### config.mk
export PLATFORM = ihp-sg13g2
export DESIGN_NAME = beacon_blink_seq
export DESIGN_NICKNAME = d
export VERILOG_FILES = /design/src/rtl/beacon_blink_seq.sv
export SDC_FILE = /design/constraint.sdc
export NUM_CORES = 1
export LEC_CHECK = 0
export BUFFER_PORTS_ARGS = -buffer_cell sg13g2_buf_4
export CORE_AREA = 20 20 141 144
export DETAILED_ROUTE_END_ITERATION = 6
export DIE_AREA = 0 0 161 164
export SLEW_MARGIN = 25
export SYNTH_ARGS = -nofsm -noshare
export SYNTH_HDL_FRONTEND = slang
export SYNTH_SLANG_ARGS = --single-unit
### constraint.sdc
create_clock -name clk -period 1.7 [get_ports clk]
set_clock_uncertainty 0.2 [all_clocks]
set_input_delay 0.34 -clock clk [delete_from_list [all_inputs] [get_ports clk]]
set_output_delay 0.34 -clock clk [all_outputs]
set_load 0.005 [all_outputs]
### src/rtl/beacon_blink_seq.sv
// -----------------------------------------------------------------------------
// beacon_blink_seq
//
// Pattern sequencer for the beacon LED. It consumes the single-cycle bit-time
// strobe from the upstream tick generator and shifts a latched on/off code out
// on `led`, one bit per tick, MSB first. The code is repeated `reps` times
// (or forever when `reps` == 0) with one dark tick between repetitions.
//
// Parameters
//   PAT_LEN  pattern length in bits (>= 2)
//   REP_W    width of the repetition count
//   IDX_W    width of the bit index
//
// Ports
//   clk      in   clock
//   rst      in   synchronous, active-high reset
//   tick     in   bit-time strobe, single-cycle pulse
//   start    in   request a run; only honoured while idle
//   stop     in   abort any run in progress
//   pattern  in   code to emit, captured on an accepted start
//   reps     in   repetition count, captured on an accepted start; 0 = forever
//   led      out  registered LED drive
//   busy     out  high whenever a run is armed or in progress
//   done     out  one-cycle pulse on natural completion of a run
//   bit_idx  out  index of the bit currently on `led`; 0 outside RUN
// -----------------------------------------------------------------------------
module beacon_blink_seq #(
  parameter int PAT_LEN = 16,
  parameter int REP_W   = 8,
  parameter int IDX_W   = $clog2(PAT_LEN)
) (
  input  logic               clk,
  input  logic               rst,
  input  logic               tick,
  input  logic               start,
  input  logic               stop,
  input  logic [PAT_LEN-1:0] pattern,
  input  logic [REP_W-1:0]   reps,
  output logic               led,
  output logic               busy,
  output logic               done,
  output logic [IDX_W-1:0]   bit_idx
);

  typedef enum logic [1:0] {
    IDLE = 2'd0,  // waiting for start
    ARM  = 2'd1,  // run accepted, waiting for the next tick to align
    RUN  = 2'd2,  // shifting pattern bits out
    GAP  = 2'd3   // one dark tick between repetitions
  } state_t;

  localparam logic [IDX_W-1:0] LAST_IDX = IDX_W'(PAT_LEN - 1);
  localparam logic [REP_W-1:0] ONE_REP  = REP_W'(1);

  state_t             state_q, state_d;
  logic [PAT_LEN-1:0] pat_q,   pat_d;
  logic [REP_W-1:0]   rep_q,   rep_d;
  logic [IDX_W-1:0]   idx_q,   idx_d;
  logic               cont_q,  cont_d;
  logic               led_q,   led_d;
  logic               done_q,  done_d;

  // Next-state and next-register computation. Every register has a "_d"
  // shadow so the whole datapath updates in a single clocked process.
  always_comb begin
    // NOTE: every signal gets a default before the case so that no path
    // leaves one unassigned -- otherwise synthesis infers a latch.
    state_d = state_q;
    pat_d   = pat_q;
    rep_d   = rep_q;
    idx_d   = idx_q;
    cont_d  = cont_q;
    led_d   = led_q;
    done_d  = 1'b0;

    unique case (state_q)
      IDLE: begin
        // A tick arriving together with start is ignored: ARM waits for the
        // next one so the first bit is always a full tick period long.
        if (start) begin
          pat_d   = pattern;
          rep_d   = reps;
          cont_d  = (reps == '0);
          idx_d   = '0;
          led_d   = 1'b0;
          state_d = ARM;
        end
      end

      ARM, GAP: begin
        if (tick) begin
          idx_d   = LAST_IDX;
          led_d   = pat_q[PAT_LEN-1];
          state_d = RUN;
        end
      end

      RUN: begin
        if (tick) begin
          if (idx_q != '0) begin
            idx_d = idx_q - IDX_W'(1);
            led_d = pat_q[idx_q - IDX_W'(1)];
          end else if (cont_q || (rep_q > ONE_REP)) begin
            // Continuous mode leaves the count untouched; otherwise the
            // count only ever steps down while it is above one, so it
            // cannot wrap.
            if (!cont_q) begin
              rep_d = rep_q - ONE_REP;
            end
            led_d   = 1'b0;
            state_d = GAP;
          end else begin
            led_d   = 1'b0;
            done_d  = 1'b1;
            state_d = IDLE;
          end
        end
      end

      default: begin
        state_d = IDLE;
        led_d   = 1'b0;
      end
    endcase

    // Abort overrides any tick-driven transition in the same cycle and never
    // produces a done pulse.
    if (stop && (state_q != IDLE)) begin
      state_d = IDLE;
      led_d   = 1'b0;
      done_d  = 1'b0;
      rep_d   = '0;
      cont_d  = 1'b0;
      idx_d   = '0;
    end
  end

  // NOTE: sequential state is written only with non-blocking assignments so
  // every register samples the pre-edge values regardless of process order.
  always_ff @(posedge clk) begin
    if (rst) begin
      state_q <= IDLE;
      pat_q   <= '0;
      rep_q   <= '0;
      idx_q   <= '0;
      cont_q  <= 1'b0;
      led_q   <= 1'b0;
      done_q  <= 1'b0;
    end else begin
      state_q <= state_d;
      pat_q   <= pat_d;
      rep_q   <= rep_d;
      idx_q   <= idx_d;
      cont_q  <= cont_d;
      led_q   <= led_d;
      done_q  <= done_d;
    end
  end

  // done is registered alongside the IDLE transition, so it rises in the same
  // cycle that busy falls and led returns dark.
  assign led     = led_q;
  assign done    = done_q;
  assign busy    = (state_q != IDLE);
  assign bit_idx = (state_q == RUN) ? idx_q : '0;

endmodule

# After elaboration in Yosys (flattened, before gate mapping)
# Cells that the tools add are included.
# classes
shift	0
n_bitwise	2
eq_ne	10
div	0
n_addsub	2
n_reduce_logical	15
n_mux	26
magnitude_cmp	2
multipliers	0
# ops
cell	count
$mux 8	5
$mux 4	5
$pmux 8 s2	1
$ne 2x2->1 const B	7
$pmux 4 s3	1
$mux 2	5
$gt 8x1->1 const B	1
$logic_not 8->1	1
$reduce_and 4->1	2
$sub 8x1->8 const B	1
$mux 1	6
$pmux 2 s3	1
$reduce_and 6->1	1
$lt 4x5->1 const B	1
$reduce_or 5->1	1
$bmux 1 s4	1
$eq 2x2->1 const B	2
$reduce_bool 2->1	2
$reduce_bool 4->1	1
$reduce_or 2->1	2
$sub 4x1->4 const B	1
$pmux 1 s3	1
$reduce_and 3->1	1
$eq 2x1->1 const B	1
5 further kinds	6
# word_totals
elab_cells	64
ramBits	0
mem_count	0
rom_bits	0
latchBits	0
regBits	33
inputBits	29

# Depth between registers and ports, before layout
# Gate-level depths: netlist (run 1).
# logic_depth
word_depth	6
ltp_mapped	8
depth_no_buf	6

# Least setup slack after synthesis (run 1)
# No wires, ideal clock.
# synth_timing
kind	register to register
start	register idx_q[0]
end	register rep_q[0]
path_buffers	1
t_arrival_ns	0.975
stages_incl_launch_ff	7
path_slack_ns	0.399
setup_time_ns	0.126
synth_period_minus_slack_ns	1.301
cell_sequence	dfrbpq_1 -> buf_8 -> or4_1 -> nor4_2 -> a21oi_2 -> or3_2 -> a21oi_1
# synth_between
elab_chain_cells	3
# synth_rtl
element	line_no	text
from (decl)	58	logic [IDX_W-1:0] idx_q, idx_d;
from (signal assigned)	153	idx_q <= idx_d;
$reduce_bool 4->1	100	if (idx_q != '0) begin
$ne 2x2->1 (no source line)	-	
$reduce_and 6->1 (no source line)	-	
to (signal assigned)	152	rep_q <= rep_d;
to (decl)	57	logic [REP_W-1:0] rep_q, rep_d;
# Every way passes these cells.
# A chain may end at the register's enable or synchronous reset.

# Worst setup path in the final report (run 1)
# layout_timing
start	register idx_q[1]
end	output port bit_idx[1]
# layout_between
elab_chain_cells	1
# layout_rtl
element	line_no	text
$mux 4	165	assign bit_idx = (state_q == RUN) ? idx_q : '0;
to (decl)	42	output logic [IDX_W-1:0] bit_idx
# Every way passes these cells.

==> results of run 1 <==
[per-layer routing]
metal / vias to the layer above / wire length (um) / track usage
Metal5: - / 42 / 0
Metal4: 2 / 359 / 0
Metal3: 57 / 3210 / 0.0609
Metal2: 847 / 3910 / 0.107
Metal1: 1004 / - / -
[placed cells by master, fill, tap and decap left out]
| cell type | count |
|---|---|
| o21ai_1 | 23 |
| buf_1 | 23 |
| or3_2 | 1 |
| nor4_2 | 1 |
| dfrbpq_1 | 33 |
| or2_1 | 2 |
| nand4_1 | 2 |
| nor3_1 | 5 |
| nor4_1 | 7 |
| or4_1 | 2 |
| tiehi | 33 |
| a21oi_1 | 35 |
| a221oi_1 | 1 |
| buf_4 | 44 |
| nand3_1 | 4 |
| a21o_1 | 2 |
| or2_2 | 3 |
| and2_1 | 5 |
| nand3b_1 | 2 |
| nand2b_2 | 1 |
| or3_1 | 1 |
| nor2_1 | 20 |
| mux2_1 | 6 |
| nor2b_1 | 6 |
| nand2b_1 | 7 |
| a22oi_1 | 5 |
| a21oi_2 | 1 |
| inv_1 | 16 |
| nand2_1 | 43 |
[state kept, by name (all words and copies together) (netlist names)]
| signal | cells |
|---|---|
| cont_q | 1 |
| state_q | 2 |
| idx_q | 4 |
| rep_q | 8 |
| pat_q | 16 |
| led | 1 |
| done | 1 |
[cell usage after synthesis]
| cell | instances | area [um2] |
|---|---|---|
| a21o_1 | 2 | 25.4 |
| a21oi_1 | 35 | 318 |
| a21oi_2 | 1 | 14.5 |
| a221oi_1 | 1 | 14.5 |
| a22oi_1 | 5 | 54.2 |
| and2_1 | 5 | 45.4 |
| buf_1 | 6 | 43.5 |
| buf_4 | 1 | 14.5 |
| buf_8 | 6 | 142 |
| dfrbpq_1 | 33 | 1620 |
| inv_1 | 9 | 49.0 |
| mux2_1 | 6 | 109 |
| nand2_1 | 43 | 312 |
| nand2b_1 | 7 | 63.5 |
| nand2b_2 | 1 | 14.5 |
| nand3_1 | 4 | 36.3 |
| nand3b_1 | 2 | 25.4 |
| nand4_1 | 2 | 21.8 |
| nor2_1 | 20 | 145 |
| nor2b_1 | 6 | 54.4 |
| nor3_1 | 5 | 45.4 |
| nor4_1 | 7 | 76.2 |
| nor4_2 | 1 | 21.8 |
| o21ai_1 | 23 | 209 |
| or2_1 | 2 | 18.1 |
| or2_2 | 3 | 32.7 |
| or3_1 | 1 | 12.7 |
| or3_2 | 1 | 14.5 |
| or4_1 | 2 | 29.0 |
| tiehi | 1 | 7.26 |
[worst max-delay path: cells and delay by family (launching register included)]
family / cells / cell delay, ns
DFF: 1 / 0.24
and+or+nand+nor: 1 / 0.11
buffers and inverters: 3 / 0.43
[final timing paths]
check / start / slack [ns] / depth (start not counted) / endpoint
worst max-delay path: idx_q[1] / 0.16 / 4 / bit_idx[1]
worst min-delay path: rst / 0.06 / 2 / pat_q[3]
worst max register to register: state_q[0] / 0.22 / 6 / idx_q[2]
worst min register to register: pat_q[4] / 0.10 / 2 / pat_q[4]
[logic make-up after synthesis]
kind of cell,count (synthesis)
and+or+nand+nor,112
AOI/OAI and AO/OA,67
other,1
buffers and inverters,22
muxes,6
DFF,33
[cell type report]
cell class	count	area share
Clock buffer	9	0.0293
Clock inverter	7	0.00854
Inverter	9	0.0110
Multi-Input combinational cell	185	0.384
Sequential cell	33	0.362
Tie cell	33	0.0537
Timing Repair Buffer	58	0.151
[per-stage QoR]
step	area [um2]	util	hold slack, ns	cells
after CTS	4460	0.306	0.0417	334
after global placement	4290	0.295	0.0888	318
after detailed placement	4290	0.295	0.0911	318
after floorplan	3820	-	0.0754	273
after global routing	4460	0.306	0.0315	334
final	4460	0.306	0.0553	334
[report_power, final]
part | switching, mW | internal (mW)
registers | 0.0335 | 1.13
logic | 0.192 | 0.150
clock network | 0.194 | 0.206
==> reports/results.tsv, run 1 <==
metric	value	unit
status	complete, no violations	
synthXorXnorAreaFrac	0	
seqCellArea	0.00162	mm2
startpoint_type	flip-flop	
rsz0062_at_grt	false	
wl	7530	um
grt_max_degree	9	
netlist_area	0.00359	mm2
synth_comb_area_leader	simple AND/OR/NAND/NOR gates	
cts_setup_buffers	0	
relSlewSlack	0.850	
finalSetupViolations	0	
cts_hold_buf	0	
grt.total_usage	0.0405	
avgSynthCellArea	14.9	um2
cp_data_arrival_time	1.00	ns
worst_pin_slew	0.376	ns
cts_root_buf	buf_4	
cts_buffer_depth	2	
multi_input_area	0.00171	mm2
required	1.16	ns
cts.sink_count	33	
worstPathCellList	buf_1 > inv_1 > nor2_1 > buf_4	
synth_compound_area_frac	0.177	
layout.nets	358	
p_leak	643	nW
cts_buffers	9	
drc	0	
area_growth	24.4	%
drv_slew	0	
peakVddDrop	0.00845	V
drv_fanout	0	
powerDensity	428	mW/mm2
drtPass1Iterations	4	
synth.ff_latch_count	33	
vias_per_cell	5.72	
coreArea	0.0146	mm2
avgRoutedWirePerCell	22.5	um
htreeDepth	3	
cts_tree	built	
hold_path.class	input pin to flip-flop	
crit_path_top_delay_cell	dfrbpq_1	
routabilityCongestion	0.498	
fmax	0.648	GHz
worstPathMaxFanout	7	
synthCells	241	
dp_slack	0.231	ns
nFillCells	1018	
criticalPathCategory	flip-flop to output pin	
yosysSeqAreaShare	0.451	
grt_pass1_vias	1935	
overflow	0	
cts_resized	0	
boundaryPins	36	
rows	32	
cpPeakStageDelay	0.24	ns
finalHoldViolCount	0	
yosys.cell_types.count	30	
hpwl	6020	um
vias	1910	
clk_pin_slew_worst_paths	0.04	ns
power	1.91	mW
synthMuxAreaShare	0.0304	
tapCellCount	0	
grt_pass1_wl	11800	um
post-route-period-util	0.907	
dieHeight	164	um
drive_gt1_frac	0.153	
start_util	0.246	
numPortBuffers	35	
drv_cap	0	
fin_crit	1.54	ns
finalSetupTns	0	ns
endpoint_kind	output pin	
setup_ws	0.158	ns
drt_iter0_drc	97	
die_w	161	um
clk_latency	0.23	ns
antenna_found_initial	0	
yosys_warnings	1	
die-area	0.0264	mm2
synth_simple_gate_area_frac	0.270	
insertedDiodeCount	0	
ant_nets	0	
Note: power is estimated with default switching activity, not from simulation.
==> run 2, diff against run 1 <==
==> constraint.sdc (replaced) <==
create_clock -name clk -period 1.7 [get_ports clk]
set_clock_uncertainty 0.2 [all_clocks]
set_input_delay 0.255 -clock clk [delete_from_list [all_inputs] [get_ports clk]]
set_output_delay 0.255 -clock clk [all_outputs]
set_load 0.005 [all_outputs]
==> run 2 against run 1 <==
  * Non-clock buffer count up 12
  * Utilization is 1.6 points higher
  * Critical path depth increased by 1
  * Critical path type unchanged
==> reports/results.tsv, run 2 (same netlist as run 1, synthesis figures left out) <==
metric	value	unit
place_area	0.00426	mm2
dp_cells	314	
tapCellCount	0	
fmax	0.644	GHz
drv_slew	0	
setup_ws	0.147	ns
antenna_found_initial	0	
powerDensity	411	mW/mm2
relSlewSlack	0.843	
r2r_cells	6	
top_regs	pat_q (16), rep_q (8), idx_q (4)	
critPathLaunch	state_q[1]	
status	complete, no violations	
hold_path.class	input pin to flip-flop	
reg2reg_from	rep_q[3]	
mostFrequentLayoutCells	buf_4 (44), nand2_1 (43), a21oi_1 (35), dfrbpq_1 (33), tiehi (33)	
nFillCells	994	
cts_buffer_depth	2	
fin_crit	1.55	ns
final_util	0.322	
avgRoutedWirePerCell	21.6	um
layout.nets	370	
grt.total_usage	0.0406	
cp_data_arrival_time	1.10	ns
power	1.93	mW
cts_tree	built	
die_w	161	um
rsz0062_at_grt	false	
largest_reg_flops	16	
area_growth	31.0	%
start_util	0.246	
dp_slack	0.241	ns
clk_pin_slew_worst_paths	0.04	ns
endpoint_kind	output pin	
worstPathCellList	nand2b_1 > buf_2 > buf_1 > nor2_1 > buf_4	
boundaryPins	36	
worstPathMaxFanout	8	
post-route-period-util	0.913	
multi_input_area	0.00171	mm2
ant_nets	0	
grt_pass1_vias	1958	
vias_per_cell	5.39	
cts_root_buf	buf_4	
grt_pass1_wl	11900	um
cts_setup_buffers	0	
mostFrequentLayoutCell	buf_4	
overflow	0	
hold_path_end	pat_q[9]	
routabilityCongestion	0.499	
grt_max_degree	9	
cts.sink_count	33	
htreeDepth	3	
hpwl	5900	um
insertedDiodeCount	0	
coreArea	0.0146	mm2
whs	0.00997	ns
dieHeight	164	um
required	1.24	ns
drive_gt1_frac	0.150	
peakVddDrop	0.00195	V
crit_path_top_delay_cell	dfrbpq_1	
fin_cells	346	
r2r-end	rep_q[3]	
drv_fanout	0	
worst_pin_slew	0.394	ns
hp-start	pattern[9]	
final_area	0.00470	mm2
vias	1866	
cpPeakStageDelay	0.25	ns
largest_register	pat_q	
drtPass1Iterations	4	
rows	32	
criticalPathCategory	flip-flop to output pin	
r2r_slack	0.19	ns
hold_path_depth	3	
p_leak	634	nW
cts_buffers	9	
wl	7470	um
numPortBuffers	35	
finalSetupTns	0	ns
finalHoldViolCount	0	
startpoint_type	flip-flop	
drt_iter0_drc	65	
drv_cap	0	
clk_latency	0.23	ns
seqCellArea	0.00162	mm2
finalSetupViolations	0	
die-area	0.0264	mm2
drc	0	
## run 2: power breakdown
| part | internal, mW | switching [mW] | total [mW] |
|---|---|---|---|
| registers | 1.13 | 0.0328 | 1.16 |
| clock network | 0.206 | 0.194 | 0.400 |
| logic | 0.167 | 0.196 | 0.363 |
| total | 1.50 | 0.423 | 1.93 |
## run 2: repair_timing
action	4_1_cts	5_1_grt
endpoints found under the hold margin	14	1
resized for setup	0	1
hold buffers	15	1
setup endpoints to repair	0	2
## run 2: layout make-up
type	instances	area share
clock buffers	9	0.0278
clock inverters	7	0.00811
inverters	9	0.0104
multi-input cells	185	0.365
flip-flops and latches	33	0.344
tie cells	33	0.0510
repair buffers	70	0.194
## run 2: how the worst max path moves through the flow
stage	end	slack [ns]
after floorplan	rep_q[0]	0.40
after global placement	rep_q[6]	0.29
after detailed placement	rep_q[3]	0.24
after CTS	bit_idx[2]	0.07
after global routing	bit_idx[2]	0.01
final	bit_idx[2]	0.15
## run 2: critical path, delay by kind of cell, from the launching register on
kind	cells	cell delay (ns)
buffers and inverters	3	0.38
and+or+nand+nor	2	0.23
DFF	1	0.25
## run 2: routing by layer
| layer | global-route usage | wire length, um | vias to the layer above | part of all wire |
|---|---|---|---|---|
| Metal1 | - | - | 1029 | - |
| Metal2 | 0.112 | 4250 | 810 | 0.57 |
| Metal3 | 0.0580 | 3060 | 27 | 0.41 |
| Metal4 | 0 | 157 | 0 | 0.021 |
| Metal5 | 0 | 0 | - | 0 |
